[config.mk]
export PLATFORM = ihp-sg13g2
export DESIGN_NAME = phys_reg_free_list
export DESIGN_NICKNAME = d
export VERILOG_FILES = /design/src/rtl/phys_reg_free_list_pkg.sv /design/src/rtl/free_list_fifo.sv /design/src/rtl/phys_reg_free_list.sv
export SDC_FILE = /design/constraint.sdc
export NUM_CORES = 1
export LEC_CHECK = 0
export ABC_AREA = 1
export BUFFER_PORTS_ARGS = -buffer_cell sg13g2_buf_2
export CAP_MARGIN = 0
export CORE_UTILIZATION = 50
export DETAILED_ROUTE_END_ITERATION = 10
export HOLD_SLACK_MARGIN = 0.08
export PLACE_DENSITY = 0.68
export SYNTH_ARGS = -nofsm -noshare
export SYNTH_HDL_FRONTEND = slang
export SYNTH_HIERARCHICAL = 1
export SYNTH_SLANG_ARGS = --single-unit
[constraint.sdc]
create_clock -name clk -period 2.6 [get_ports clk]
set_input_delay 0.13 -clock clk [delete_from_list [all_inputs] [get_ports clk]]
set_output_delay 0.13 -clock clk [all_outputs]
set_load 0.005 [all_outputs]
[src/rtl/phys_reg_free_list_pkg.sv]
// Shared core package for the rename machinery.
//
// Holds the physical-tag type and the default register-file sizes. The
// register map table and the instruction queue import this package as well,
// so every block agrees on the tag width.
//
// Contents:
//   PHYS_REGS_DEFAULT - number of physical registers (power of two)
//   ARCH_REGS_DEFAULT - number of architectural registers, all mapped at reset
//   PHYS_TAG_W        - width of a physical register tag
//   phys_tag_t        - physical register tag type
package phys_reg_free_list_pkg;

  localparam int PHYS_REGS_DEFAULT = 64;
  localparam int ARCH_REGS_DEFAULT = 32;
  localparam int PHYS_TAG_W        = $clog2(PHYS_REGS_DEFAULT);

  typedef logic [PHYS_TAG_W-1:0] phys_tag_t;

endpackage

[src/rtl/free_list_fifo.sv]
// Circular FIFO storage and pointer arithmetic for the physical register
// free list.
//
// Three pointers walk the ring. The alloc head marks the next tag to hand
// out. The commit head trails it and marks the oldest allocation that has not
// yet retired. The tail marks where released tags are written. Entries from
// the commit head up to the alloc head are allocated but still speculative.
// A restore rewinds the alloc head to the commit head, which returns those
// entries to the list in their original order.
//
// Optional build macro: FREE_LIST_CHECK_EN adds the commit_tag output, which
// the checker uses to track speculative tags.
//
// Ports:
//   clk, rst         - clock, synchronous active-high reset
//   pop              - advance the alloc head (a grant happened)
//   push, push_tag   - write push_tag at the tail and advance the tail
//   commit           - advance the commit head
//   restore          - rewind the alloc head to the next commit head
//   head_tag         - entry at the alloc head
//   commit_tag       - entry at the commit head (FREE_LIST_CHECK_EN only)
//   tail_next        - tail pointer after this cycle's push
//   commit_next      - commit head after this cycle's commit
//   outstanding_none - alloc head equals commit head (nothing speculative)
module free_list_fifo
  import phys_reg_free_list_pkg::*;
#(
  parameter int PHYS_REGS = PHYS_REGS_DEFAULT,
  parameter int ARCH_REGS = ARCH_REGS_DEFAULT
) (
  input  logic                         clk,
  input  logic                         rst,
  input  logic                         pop,
  input  logic                         push,
  input  logic [$clog2(PHYS_REGS)-1:0] push_tag,
  input  logic                         commit,
  input  logic                         restore,
  output logic [$clog2(PHYS_REGS)-1:0] head_tag,
`ifdef FREE_LIST_CHECK_EN
  output logic [$clog2(PHYS_REGS)-1:0] commit_tag,
`endif
  output logic [$clog2(PHYS_REGS)-1:0] tail_next,
  output logic [$clog2(PHYS_REGS)-1:0] commit_next,
  output logic                         outstanding_none
);

  localparam int PTR_W     = $clog2(PHYS_REGS);
  localparam int INIT_FREE = PHYS_REGS - ARCH_REGS;

  logic [PTR_W-1:0] mem [PHYS_REGS];
  logic [PTR_W-1:0] head_q;
  logic [PTR_W-1:0] commit_q;
  logic [PTR_W-1:0] tail_q;
  logic [PTR_W-1:0] head_d;

  // Pointer arithmetic. PHYS_REGS is a power of two, so the pointers wrap
  // naturally at PTR_W bits.
  always_comb begin
    commit_next = commit_q + PTR_W'(commit);
    tail_next   = tail_q + PTR_W'(push);
    head_d      = restore ? commit_next : head_q + PTR_W'(pop);
  end

  assign head_tag         = mem[head_q];
  assign outstanding_none = (head_q == commit_q);
`ifdef FREE_LIST_CHECK_EN
  assign commit_tag = mem[commit_q];
`endif

  // Tag storage. At reset the first INIT_FREE slots hold the tags that no
  // architectural register maps to; the remaining slots are unused until
  // tags are released into them.
  always_ff @(posedge clk) begin
    if (rst) begin
      for (int i = 0; i < PHYS_REGS; i++) begin
        mem[i] <= (i < INIT_FREE) ? PTR_W'(ARCH_REGS + i) : '0;
      end
    end else if (push) begin
      mem[tail_q] <= push_tag;
    end
  end

  // Pointer registers.
  always_ff @(posedge clk) begin
    if (rst) begin
      head_q   <= '0;
      commit_q <= '0;
      tail_q   <= PTR_W'(INIT_FREE);
    end else begin
      head_q   <= head_d;
      commit_q <= commit_next;
      tail_q   <= tail_next;
    end
  end

endmodule

[src/rtl/phys_reg_free_list.sv]
// Physical register free list for the rename stage.
//
// Hands out one free physical tag per cycle. Tags released by retiring
// instructions are queued for reuse. Speculative allocations stay
// recoverable until they commit, and a flush returns every uncommitted
// allocation to the list. Tag 0 backs $zero, so it is never renamed and
// releases of it are ignored.
//
// Optional build macro: FREE_LIST_CHECK_EN adds a per-tag free vector and a
// sticky err output. err flags a double free, a grant of a tag that is not
// free, or a commit with nothing outstanding.
//
// Ports:
//   clk          - clock
//   rst          - synchronous active-high reset
//   alloc_req    - rename requests one tag this cycle
//   alloc_gnt    - tag granted (allocation consumed this cycle)
//   alloc_tag    - granted tag, valid while alloc_gnt=1
//   free_valid   - retiring instruction releases free_tag
//   free_tag     - tag being released
//   commit_alloc - oldest outstanding allocation becomes permanent
//   flush        - squash: uncommitted allocations return to the list
//   free_count   - number of tags available
//   empty        - free_count == 0
//   err          - sticky consistency error (FREE_LIST_CHECK_EN only)
module phys_reg_free_list
  import phys_reg_free_list_pkg::*;
#(
  parameter int PHYS_REGS = PHYS_REGS_DEFAULT,
  parameter int ARCH_REGS = ARCH_REGS_DEFAULT
) (
  input  logic                         clk,
  input  logic                         rst,
  input  logic                         alloc_req,
  output logic                         alloc_gnt,
  output logic [$clog2(PHYS_REGS)-1:0] alloc_tag,
  input  logic                         free_valid,
  input  logic [$clog2(PHYS_REGS)-1:0] free_tag,
  input  logic                         commit_alloc,
  input  logic                         flush,
  output logic [$clog2(PHYS_REGS):0]   free_count,
  output logic                         empty
`ifdef FREE_LIST_CHECK_EN
  ,
  output logic                         err
`endif
);

  localparam int PTR_W = $clog2(PHYS_REGS);

  logic [PTR_W:0]   count_q;
  logic [PTR_W:0]   count_d;
  logic             free_acc;
  logic             commit_acc;
  logic             outstanding_none;
  logic [PTR_W-1:0] head_tag;
  logic [PTR_W-1:0] tail_next;
  logic [PTR_W-1:0] commit_next;
`ifdef FREE_LIST_CHECK_EN
  logic [PTR_W-1:0] commit_tag;
`endif

  // Grant uses only registered state, so a tag released this cycle cannot
  // be handed out until the next one. The reset term keeps the grant low
  // while the registers still hold pre-reset contents.
  assign empty      = (count_q == '0);
  assign alloc_gnt  = alloc_req & ~empty & ~flush & ~rst;
  assign alloc_tag  = head_tag;
  assign free_count = count_q;

  // Releasing tag 0 is a no-op. A commit with no speculative allocation
  // outstanding has nothing to make permanent, so it is dropped.
  assign free_acc   = free_valid & (free_tag != '0);
  assign commit_acc = commit_alloc & ~outstanding_none;

  free_list_fifo #(
    .PHYS_REGS(PHYS_REGS),
    .ARCH_REGS(ARCH_REGS)
  ) u_fifo (
    .clk             (clk),
    .rst             (rst),
    .pop             (alloc_gnt),
    .push            (free_acc),
    .push_tag        (free_tag),
    .commit          (commit_acc),
    .restore         (flush),
    .head_tag        (head_tag),
`ifdef FREE_LIST_CHECK_EN
    .commit_tag      (commit_tag),
`endif
    .tail_next       (tail_next),
    .commit_next     (commit_next),
    .outstanding_none(outstanding_none)
  );

  // On a flush the free region becomes everything from the new commit head
  // up to the new tail. The distance cannot reach PHYS_REGS because tag 0
  // never sits in the ring, so a modulo-PHYS_REGS difference is exact.
  // Otherwise the count just tracks grants and accepted releases.
  always_comb begin
    count_d = count_q;
    if (flush) begin
      count_d = {1'b0, tail_next - commit_next};
    end else begin
      count_d = count_q - (PTR_W + 1)'(alloc_gnt) + (PTR_W + 1)'(free_acc);
    end
  end

  // Free-count register.
  always_ff @(posedge clk) begin
    if (rst) begin
      count_q <= (PTR_W + 1)'(PHYS_REGS - ARCH_REGS);
    end else begin
      count_q <= count_d;
    end
  end

`ifdef FREE_LIST_CHECK_EN
  logic [PHYS_REGS-1:0] free_vec_q;
  logic [PHYS_REGS-1:0] free_vec_d;
  logic [PHYS_REGS-1:0] spec_q;
  logic [PHYS_REGS-1:0] spec_d;
  logic                 err_d;

  // free_vec marks tags currently available. spec marks tags granted but not
  // yet committed, so a flush can mark them free again without scanning the
  // ring. The commit head entry is the allocation a commit retires.
  always_comb begin
    free_vec_d = free_vec_q;
    spec_d     = spec_q;
    if (commit_acc) begin
      spec_d[commit_tag] = 1'b0;
    end
    if (alloc_gnt) begin
      free_vec_d[alloc_tag] = 1'b0;
      spec_d[alloc_tag]     = 1'b1;
    end
    if (flush) begin
      free_vec_d = free_vec_d | spec_d;
      spec_d     = '0;
    end
    if (free_acc) begin
      free_vec_d[free_tag] = 1'b1;
    end
    err_d = err
          | (free_acc & free_vec_q[free_tag])
          | (alloc_gnt & ~free_vec_q[alloc_tag])
          | (commit_alloc & outstanding_none);
  end

  // Checker registers. Tags at or above ARCH_REGS start out free.
  always_ff @(posedge clk) begin
    if (rst) begin
      for (int i = 0; i < PHYS_REGS; i++) begin
        free_vec_q[i] <= (i >= ARCH_REGS);
      end
      spec_q <= '0;
      err    <= 1'b0;
    end else begin
      free_vec_q <= free_vec_d;
      spec_q     <= spec_d;
      err        <= err_d;
    end
  end
`endif

endmodule

==> impl_metrics.csv, run 1 <==
group,metric,value,unit
clock_network,htreeDepth,3,
job,cap_violations,0,
logic_synthesis,synth_common_cells,"621 x nand2_1, 409 x dfrbpq_1, 312 x o21ai_1",
detailed_routing,via_count,18700,
global_routing,track_usage,11.3,%
detailed_routing,drc,0,
die,coreArea,76600,um2
logic_synthesis,synth-seq-cells,409,
pwr,p_comb_share,7.8,%
timing,skew,0.00793,ns
pwr,peakVddDrop,0.00783,V
setup_path,cp_slowest_cell,"dfrbpq_1",
clock_network,cts_root_buf,"buf_16",
layout,drive_gt1_share,8.05,%
clock_network,clk_pin_slew_worst_paths,0.02,ns
pwr,cell_internal_pwr,12.4,mW
min_path,hp-class,"input port to register",
timing,post-route-period-util,89.8,%
die,dieHeight,313,um
logic_synthesis,netlist_area,38700,um2
die,design.die.area,98000,um2
setup_path,cp.required,2.47,ns
die,initial_utilization,50.5,%
timing,fmax,0.428,GHz
pwr,power.leakage,2190,nW
timing,drv_fanout,0,
logic_synthesis,yosysMostFrequentCell,"nand2_1",
global_routing,grt_max_degree,9,
setup_path,reg2reg_setup_slack,0.31,ns
pwr,swShare,18.4,%
pwr,powerDensity,339,nW/um2
detailed_routing,wl_per_cell,27.1,um
timing,setup_violations,0,
layout,area_growth,15.6,%
clock_network,cts_setup_buffers,0,
layout,antenna_cells,0,
global_routing,antenna_found_initial,0,
timing,period_needed,2.33,ns
logic_synthesis,ys_seq_area_share,51.8,%
die,tap-cell-count,0,
setup_path,slowest_delay,0.30,ns
setup_path,path_cells,"buf_1 > buf_1 > buf_1 > buf_1 > nand2_1 > nand2_1 > nand2_1 > nand3_1 > nand3_1 > nand3_1 > nand3_1 > nand2_1 > buf_2",
setup_path,startpoint,"u_fifo/head_q[2]",
setup_path,crit_path_max_fanout,8,
logic_synthesis,yosys_warnings,4,
setup_path,worst_setup_path_start_kind,"register",
setup_path,end_kind,"output port",
pwr,seqPwrFrac,55.3,%
logic_synthesis,synthFlopType,"dfrbpq_1",
detailed_routing,wl_metal4,3940,um
layout,nNetsFinal,3174,
status,status,"finished, final reports clean",
clock_network,cts_made_buffers,61,
logic_synthesis,yosysUniqueCellTypes,30,
setup_path,r2r_cells,19,
setup_path,r2r_start,"u_fifo/head_q[5]",
die,fp.dieW,313,um
layout,nFillCells,4198,
logic_synthesis,synthCells,2611,
clock_network,clock_sinks,409,
detailed_routing,via_per_inst,5.91,
detailed_routing,dr.pass1.iters,5,
place,io_buffers,26,
timing,worst_slew_pin_slew,0.546,ns
timing,relSlewSlack,78.2,%
clock_network,tritoncts,"built",
pwr,power.share.clock,36.9,%
timing,finalHoldViolCount,0,
pwr,switchingPower,2.78,mW
logic_synthesis,synth.largest_area_cell,"dfrbpq_1",
detailed_routing,metal3_length,39300,um
detailed_routing,ant_nets,0,
setup_path,cp-endpoint,"alloc_tag[0]",
timing,setup-tns-final,0,ns
place,dp_hpwl,64700,um
place,dpl_cell_area,41700,um2
clock_network,cts_max_path_buffers,3,
logic_synthesis,synth_top_area_share,51.8,%
die,rows,73,
pwr,p_total,15.2,mW
timing,rsz0062_at_grt,"false",
logic_synthesis,ys_top_cells_by_area,"dfrbpq_1 52%, nand2_1 12%, o21ai_1 7.3%",
logic_synthesis,syn_area_per_cell,14.8,um2
global_routing,grt_pass1_vias,19000,
global_routing,grt_pass1_wl,132000,um
setup_path,timing.rr.end,"free_count[5]",
detailed_routing,wl_metal2,42400,um
layout,final_area,44700,um2
setup_path,critPathArrivalTime,2.20,ns
setup_path,critPathKind,"register to output port",
timing,drv_slew,0,
detailed_routing,drt_iter0_drc,1120,
clock_network,clkLatencyLatePin,0.29,ns
global_routing,overflow,0,
place,place_congestion,0.494,
detailed_routing,wirelength,85800,um
die,ios,27,
how the worst min path moves through the flow:
stage	from	to	depth (start not counted)
CTS	free_tag[3]	u_fifo/mem[30][3]	3
global placement	u_fifo/mem[54][1]	u_fifo/mem[54][1]	2
detailed placement	u_fifo/mem[54][1]	u_fifo/mem[54][1]	2
floorplan	rst	free_count[1]	1
global route	free_tag[3]	u_fifo/mem[30][3]	3
finish	free_tag[3]	u_fifo/mem[30][3]	3
layer usage:
layer | share of wire [%] | global-route usage [%] | vias up
Metal5 | 0.17 | 0 | -
Metal2 | 49 | 26.8 | 8642
Metal4 | 4.6 | 0.476 | 12
Metal1 | - | - | 9526
Metal3 | 46 | 18.9 | 523
logic make-up after synthesis:
kind of cell | share of synthesized area, %
and+or+nand+nor | 26.4
AOI/OAI and AO/OA | 12.3
buffers and inverters | 8.65
DFF | 51.8
xor gates and xnor gates | 0.714
other | 0.0376
power groups by stage:
stage               combinational [mW]  sequential (mW)  clock [mW]
floorplan                        0.821             8.44           0
global route                      1.32             8.40        5.86
global placement                  1.14             8.46           0
CTS                               1.16             8.39        5.62
finish                            1.19             8.39        5.59
detailed placement                1.15             8.46           0
area by class of cell:
type | count | area [um2] | area share, %
Clock buffer | 66 | 2990 | 6.70
Clock inverter | 1 | 5.44 | 0.0122
Inverter | 284 | 1650 | 3.69
Multi-Input combinational cell | 1761 | 15300 | 34.1
Sequential cell | 409 | 20000 | 44.8
Tie cell | 409 | 2970 | 6.64
Timing Repair Buffer | 236 | 1790 | 3.99
stage by stage:
stage	setup WS (ns)	utilization [%]	cells	hold slack (ns)
2_1_floorplan	0.534	-	3018	0.183
3_3_place_gp	0.390	54.4	3098	0.276
3_5_place_dp	0.385	54.4	3098	0.279
4_1_cts	0.130	58.4	3166	0.103
5_1_grt	0.00219	58.4	3166	0.122
6_report	0.265	58.4	3166	0.155
state kept, by name (all words and copies together) (netlist names):
name             cells
u_fifo/tail_q        6
u_fifo/commit_q      6
u_fifo/head_q        6
u_fifo/mem         384
free_count           7
timing repair:
item                                   4_1_cts  5_1_grt
setup endpoints to repair                    0        1
endpoints found under the hold margin        4        0
gates resized for setup                      0        1
hold buffers                                 1        0
placed cells by master (no fill, tap or decap), types with 20 or more instances in the layout:
cell type / n
a21oi_1: 69
a22oi_1: 116
buf_1: 200
buf_16: 66
buf_2: 35
dfrbpq_1: 409
inv_1: 235
inv_2: 46
nand2_1: 621
nand2b_1: 86
nand3_1: 274
nand3b_1: 20
nor2_1: 111
nor2_2: 92
o21ai_1: 312
tiehi: 409
critical path: cells and delay by family (launching register included):
family | cells | cell delay [ns]
simple gates | 8 | 0.80
buf+inv | 5 | 0.83
flops | 1 | 0.30
(Power assumes the default switching activity.)
==> run 2: changes to the inputs <==
--- a/config.mk
+++ b/config.mk
@@ -12,6 +12,7 @@
 export DETAILED_ROUTE_END_ITERATION = 10
 export HOLD_SLACK_MARGIN = 0.08
 export PLACE_DENSITY = 0.68
+export SETUP_SLACK_MARGIN = 0.5
 export SYNTH_ARGS = -nofsm -noshare
 export SYNTH_HDL_FRONTEND = slang
 export SYNTH_HIERARCHICAL = 1
==> run 2 against run 1 <==
Compared with the run above:
- worst setup slack better by 0.33 ns
- count of clock-buffer cells in the layout is the same
- first-iteration DRC count is 1.7% lower
- final cell count increased by 0.32%
- combinational power up 4%
- clock skew grew 0.00085 ns
- design area is 1.2% higher
- maximum frequency grew 16%
- die area stayed put
- sequential share of layout area down 0.50 points
- global-route usage hardly changed
- flip-flop and latch count unchanged
- critical path type is now register to register
- largest cell class unchanged
- highest routed layer unchanged
==> impl_metrics.csv, run 2 (same netlist as run 1, synthesis figures left out) <==
group,metric,value,unit
global_routing,grt_busiest_layer,"Metal2",
setup_path,worst_setup_path_start_kind,"register",
place,io_buffers,26,
global_routing,grt.metal3_usage,18.9,%
timing,setup_violations,0,
timing,period_needed,2.01,ns
layout,area_growth,17.0,%
layout,nFillCells,4153,
place,dpl.cell_count,3098,
timing,relSlewSlack,78.2,%
global_routing,grt_pass1_vias,19000,
layout,final_common_cell,"nand2_1",
setup_path,end_kind,"register",
global_routing,globalRoutemetal4Util,0.481,%
setup_path,r2r_cells,20,
clock_network,cts_made_buffers,61,
die,coreArea,76600,um2
status,status,"finished, final reports clean",
job,cap_violations,0,
die,fp.dieW,313,um
detailed_routing,wl_metal2,42300,um
global_routing,antenna_found_initial,0,
layout,largest_reg_flops,384,
global_routing,grt_pass1_wl,132000,um
layout,drive_gt1_share,10.7,%
global_routing,metal2_usage,26.8,%
die,dieHeight,313,um
layout,antenna_cells,0,
timing,finalHoldViolCount,0,
clock_network,cts_max_path_buffers,3,
detailed_routing,ant_nets,0,
timing,rsz0062_at_grt,"true",
die,ios,27,
clock_network,htreeDepth,3,
setup_path,critPathKind,"register to register",
timing,fmax,0.498,GHz
layout,nNetsFinal,3184,
layout,top_register,"u_fifo/mem",
layout,instances_no_fill,3176,
pwr,powerDensity,337,nW/um2
setup_path,cp.required,2.76,ns
place,dpl_cell_area,41700,um2
timing,worst_slew_pin_slew,0.546,ns
detailed_routing,wl_per_cell,27.1,um
die,initial_utilization,50.5,%
timing,drv_slew,0,
place,dp_hpwl,64700,um
detailed_routing,drc,0,
min_path,min_path_cells,3,
pwr,power.leakage,2180,nW
timing,setup-tns-final,0,ns
die,design.die.area,98000,um2
clock_network,cts_root_buf,"buf_16",
timing,holdWs,0.153,ns
global_routing,track_usage,11.4,%
detailed_routing,wl_metal4,4440,um
setup_path,critPathArrivalTime,2.16,ns
detailed_routing,dr.pass1.iters,7,
pwr,peakVddDrop,0.00781,V
timing,skew,0.00878,ns
detailed_routing,via_per_inst,5.92,
die,rows,73,
place,place_congestion,0.494,
global_routing,grt_max_degree,9,
clock_network,clkLatencyLatePin,0.29,ns
min_path,hp-class,"input port to register",
clock_network,tritoncts,"built",
detailed_routing,wirelength,86200,um
detailed_routing,drt_iter0_drc,1101,
layout,final_area,45200,um2
timing,drv_fanout,0,
setup_path,crit_path_max_fanout,8,
detailed_routing,via_count,18800,
clock_network,clk_pin_slew_worst_paths,0.03,ns
detailed_routing,metal3_length,39400,um
die,tap-cell-count,0,
timing,post-route-period-util,77.2,%
global_routing,overflow,0,
layout,layout_common_cells,"613 x nand2_1, 409 x tiehi, 406 x dfrbpq_1",
clock_network,clock_sinks,409,
run 2: cell count changes in the layout (fill, tap and decap cells not counted), moves of 8 or more:
cell / previous run / this run
buf_8: 0 / 9
buf_2: 35 / 76
buf_1: 200 / 137
nand2_2: 6 / 14
buf_4: 0 / 23
nand2_1: 621 / 613
run 2: layer usage:
| layer | up-vias | share of wire (%) |
|---|---|---|
| Metal1 | 9545 | - |
| Metal2 | 8625 | 49 |
| Metal4 | 8 | 5.2 |
| Metal5 | - | 0.078 |
| Metal3 | 636 | 46 |
run 2: worst max-delay path: stages, from the launching register on:
cell and delay [ns]:
dfrbpq_2 0.21, buf_8 0.09, inv_8 0.04, a22oi_1 0.09, nand4_1 0.14, nor4_2 0.11, nor2b_1 0.09, nand2_2 0.06
xnor2_1 0.13, xnor2_1 0.13, nand2_1 0.09, o21ai_1 0.07, nand2_1 0.07, o21ai_1 0.08, nand2_1 0.08, nand2_1 0.07
nand2_1 0.06, nand2_1 0.05, xnor2_1 0.10, a21oi_1 0.09, o21ai_1 0.05
run 2: final timing paths:
path | startpoint | end | slack (ns)
max | u_fifo/head_q[2] | free_count[5] | 0.59
max reg2reg | u_fifo/head_q[2] | free_count[5] | 0.59
min | free_tag[3] | u_fifo/mem[30][3] | 0.15
min reg2reg | u_fifo/mem[3][2] | u_fifo/mem[3][2] | 0.29
run 2: cell type report:
type,count,area [um2],share of cell area (%)
sequential,409,20000,44.3
multi-input combinational,1761,15300,33.8
clock buffer,66,2990,6.62
tie,409,2970,6.56
timing repair buffer,246,2250,4.97
inverter,284,1670,3.68
clock inverter,1,5.44,0.0120
run 2: where the power goes:
part	switching (mW)	internal [mW]
Sequential	0.0448	8.35
Clock	1.91	3.69
Combinational	0.849	0.394
Total	2.81	12.4
run 2: what timing repair did:
action                     CTS  global route
hold endpoints to repair     4             0
hold buffers                 1             0
setup buffers                2             8
gates resized for setup     43            80
pin swaps                    2            19
gates cloned                 0             0
setup endpoints to repair    8             8
run 2: per-stage QoR:
stage / power, mW / setup WS, ns / utilization, %
floorplan: 9.26 / 0.534 / -
global placement: 9.60 / 0.390 / 54.4
detailed placement: 9.61 / 0.385 / 54.4
CTS: 15.2 / 0.485 / 58.5
global route: 15.6 / 0.450 / 59.1
finish: 15.2 / 0.592 / 59.1
==> run 3: changes to the inputs <==
--- a/config.mk
+++ b/config.mk
@@ -5,13 +5,13 @@
 export SDC_FILE = /design/constraint.sdc
 export NUM_CORES = 1
 export LEC_CHECK = 0
-export ABC_AREA = 1
+export ABC_AREA = 0
 export BUFFER_PORTS_ARGS = -buffer_cell sg13g2_buf_2
 export CAP_MARGIN = 0
 export CORE_UTILIZATION = 50
 export DETAILED_ROUTE_END_ITERATION = 10
 export HOLD_SLACK_MARGIN = 0.08
-export PLACE_DENSITY = 0.68
+export PLACE_DENSITY = 0.71
 export SETUP_SLACK_MARGIN = 0.5
 export SYNTH_ARGS = -nofsm -noshare
 export SYNTH_HDL_FRONTEND = slang
==> constraint.sdc (replaced) <==
create_clock -name clk -period 1.7 [get_ports clk]
set_input_delay 0.085 -clock clk [delete_from_list [all_inputs] [get_ports clk]]
set_output_delay 0.085 -clock clk [all_outputs]
set_load 0.005 [all_outputs]
==> run 3 against run 2 <==
Compared with the run above:
- flip-flop and latch count stayed put
- clock power is 53% higher
- the flow now finishes with violations (setup timing)
- largest power group unchanged
- area after synthesis is 2.1% higher
- first-iteration DRC count is 25% higher
- count of clock-buffer cells in the layout stayed put
==> impl_metrics.csv, run 3 <==
group,metric,value,unit
pwr,p_comb_share,6.9,%
die,initial_utilization,51.0,%
layout,largest_reg_flops,384,
die,coreArea,77400,um2
timing,holdWs,0.152,ns
timing,setup_violations,11,
timing,relSlewSlack,85.7,%
pwr,powerDensity,446,nW/um2
layout,nFillCells,3424,
logic_synthesis,synth_common_cells,"450 x nand2_1, 409 x dfrbpq_1, 321 x o21ai_1",
detailed_routing,via_per_inst,6.29,
die,rows,73,
pwr,seqPwrFrac,55.7,%
clock_network,cts_root_buf,"buf_16",
logic_synthesis,synth_compound_area_share,10.3,%
setup_path,critPathKind,"register to register",
job,cap_violations,0,
clock_network,htreeDepth,3,
timing,finalHoldViolCount,0,
die,design.die.area,99800,um2
logic_synthesis,syn_area_per_cell,18.5,um2
global_routing,grt_max_degree,9,
layout,top_register,"u_fifo/mem",
global_routing,overflow,0,
global_routing,track_usage,11.4,%
setup_path,r2r_cells,15,
layout,area_growth,30.2,%
logic_synthesis,ys_seq_area_share,50.8,%
detailed_routing,wirelength,91700,um
setup_path,reg2reg_setup_slack,-0.23,ns
detailed_routing,via_count,18500,
global_routing,antenna_found_initial,0,
timing,fin_ws,-0.229,ns
status,status,"complete, but fails checks",
place,io_buffers,26,
setup_path,cp-endpoint,"free_count[5]",
timing,drv_fanout,0,
detailed_routing,dr.pass1.iters,5,
logic_synthesis,synth.largest_area_cell,"dfrbpq_1",
detailed_routing,wl_metal2,47900,um
layout,final_area,51400,um2
die,tap-cell-count,0,
logic_synthesis,synth_comb_area_leader,"simple AND/OR/NAND/NOR gates",
logic_synthesis,yosysUniqueCellTypes,42,
setup_path,worst_setup_path_start_kind,"register",
detailed_routing,drt_iter0_drc,1371,
place,place_congestion,0.490,
layout,antenna_cells,0,
die,fp.dieW,316,um
clock_network,clk_pin_slew_worst_paths,0.03,ns
logic_synthesis,synthSimpleGateAreaFrac,18.0,%
detailed_routing,ant_nets,0,
setup_path,cp.required,1.87,ns
timing,skew,0.00970,ns
detailed_routing,metal3_length,37700,um
clock_network,clkLatencyLatePin,0.29,ns
pwr,power.share.clock,37.4,%
logic_synthesis,muxShareOfSynthArea,11.3,%
pwr,power.leakage,2060,nW
logic_synthesis,yosysMostFrequentCell,"nand2_1",
setup_path,critPathArrivalTime,2.10,ns
logic_synthesis,yosys_warnings,4,
timing,fmax,0.518,GHz
place,dpl_cell_area,42800,um2
timing,drv_slew,0,
pwr,swShare,16.7,%
logic_synthesis,synthFlopType,"dfrbpq_1",
pwr,cell_internal_pwr,19.1,mW
logic_synthesis,synth-seq-cells,409,
die,dieHeight,316,um
logic_synthesis,ys_top_cells_by_area,"dfrbpq_1 51%, mux4_1 10%, nand2_1 8.3%",
logic_synthesis,netlist_area,39500,um2
die,ios,27,
global_routing,grt_pass1_wl,132000,um
timing,post-route-period-util,113,%
setup_path,startpoint,"u_fifo/head_q[2]",
setup_path,r2r_start,"u_fifo/head_q[2]",
layout,drive_gt1_share,26.0,%
timing,rsz0062_at_grt,"true",
status,violations,"setup timing",
timing,worst_slew_pin_slew,0.358,ns
place,dp_hpwl,64200,um
logic_synthesis,synthCells,2132,
pwr,peakVddDrop,0.0145,V
clock_network,cts_max_path_buffers,3,
detailed_routing,wl_metal4,5930,um
pwr,switchingPower,3.84,mW
logic_synthesis,synth_top_area_share,50.8,%
detailed_routing,drc,0,
layout,final_common_cell,"tiehi",
setup_path,end_kind,"register",
logic_synthesis,synthXorXnorAreaFrac,1.32,%
layout,layout_common_cells,"409 x tiehi, 397 x dfrbpq_1, 321 x o21ai_1",
setup_path,timing.rr.end,"free_count[5]",
layout,nNetsFinal,2941,
min_path,hp-class,"input port to register",
clock_network,tritoncts,"built",
detailed_routing,wl_per_cell,31.3,um
global_routing,grt_pass1_vias,17800,
setup_path,crit_path_max_fanout,4,
clock_network,cts_made_buffers,61,
timing,period_needed,1.93,ns
clock_network,clock_sinks,409,
run 3: changes by cell type in the layout (fill, tap and decap cells not counted), moves of 104 or more:
| cell | change |
|---|---|
| buf_8 | +145 |
| mux4_1 | +104 |
| buf_1 | +106 |
| inv_1 | -214 |
| nand2_2 | +183 |
| nand2_1 | -353 |
| nand3_1 | -180 |
run 3: area by class of cell:
| type | count | area (um2) | share of cell area (%) |
|---|---|---|---|
| Clock buffer | 66 | 2990 | 5.83 |
| Clock inverter | 1 | 5.44 | 0.0106 |
| Inverter | 26 | 160 | 0.311 |
| Multi-Input combinational cell | 1470 | 17400 | 33.9 |
| Sequential cell | 409 | 20100 | 39.0 |
| Tie cell | 409 | 2970 | 5.78 |
| Timing Repair Buffer | 552 | 7780 | 15.1 |
run 3: power by group through the flow:
| stage | Clock [mW] | Sequential (mW) | Combinational [mW] |
|---|---|---|---|
| floorplan | 0 | 12.9 | 0.903 |
| global placement | 0 | 12.9 | 1.23 |
| detailed placement | 0 | 12.9 | 1.24 |
| CTS | 8.57 | 12.8 | 1.43 |
| global route | 8.92 | 12.8 | 1.68 |
| finish | 8.57 | 12.8 | 1.58 |
run 3: logic make-up after synthesis:
kind of cell | Yosys count
AOI/OAI and AO/OA | 439
xor gates and xnor gates | 36
buffers and inverters | 251
DFF | 409
muxes | 131
other | 2
and+or+nand+nor | 864
run 3: worst min-delay path by stage:
stage	end	start	depth (start not counted)
2_1_floorplan	free_count[1]	rst	3
3_3_place_gp	u_fifo/mem[21][3]	u_fifo/mem[21][3]	2
3_5_place_dp	u_fifo/mem[0][3]	u_fifo/mem[0][3]	2
4_1_cts	u_fifo/mem[27][2]	free_tag[2]	4
5_1_grt	u_fifo/mem[27][2]	free_tag[2]	4
6_report	u_fifo/mem[27][2]	free_tag[2]	4
run 3: through the flow:
step	setup WS (ns)	total power [mW]	std cells	TNS [ns]	util [%]
2_1_floorplan	-0.167	13.8	2539	-0.413	-
3_3_place_gp	0.0353	14.1	2690	0	55.3
3_5_place_dp	-0.0419	14.1	2690	-0.0470	55.3
4_1_cts	-0.181	22.8	2873	-0.917	63.8
5_1_grt	-0.355	23.4	2933	-2.66	66.4
6_report	-0.229	22.9	2933	-1.36	66.4
run 3: routing by layer:
metal | share of wire, % | global-route usage [%] | vias up
Metal2 | 52 | 29.0 | 8689
Metal3 | 41 | 17.3 | 779
Metal1 | - | - | 8964
Metal5 | 0.23 | 0.0451 | -
Metal4 | 6.5 | 0.521 | 18
run 3: worst max-delay path, cell delays in order, from the launching register on:
cell	delay, ns
dfrbpq_2	0.21
buf_1	0.08
buf_2	0.07
xnor2_1	0.08
nand4_1	0.14
nor3_2	0.13
nor2b_2	0.08
nand2_2	0.04
xnor2_1	0.13
nor2b_2	0.16
o21ai_1	0.09
buf_2	0.11
a221oi_1	0.24
or3_1	0.16
a21oi_2	0.05
nand3_1	0.04
run 3: repair_timing:
item,CTS,global route
endpoints found under the hold margin,4,0
hold buffers,3,0
setup endpoints to repair,372,399
pin swaps,97,84
setup buffers,113,60
resized for setup,416,241
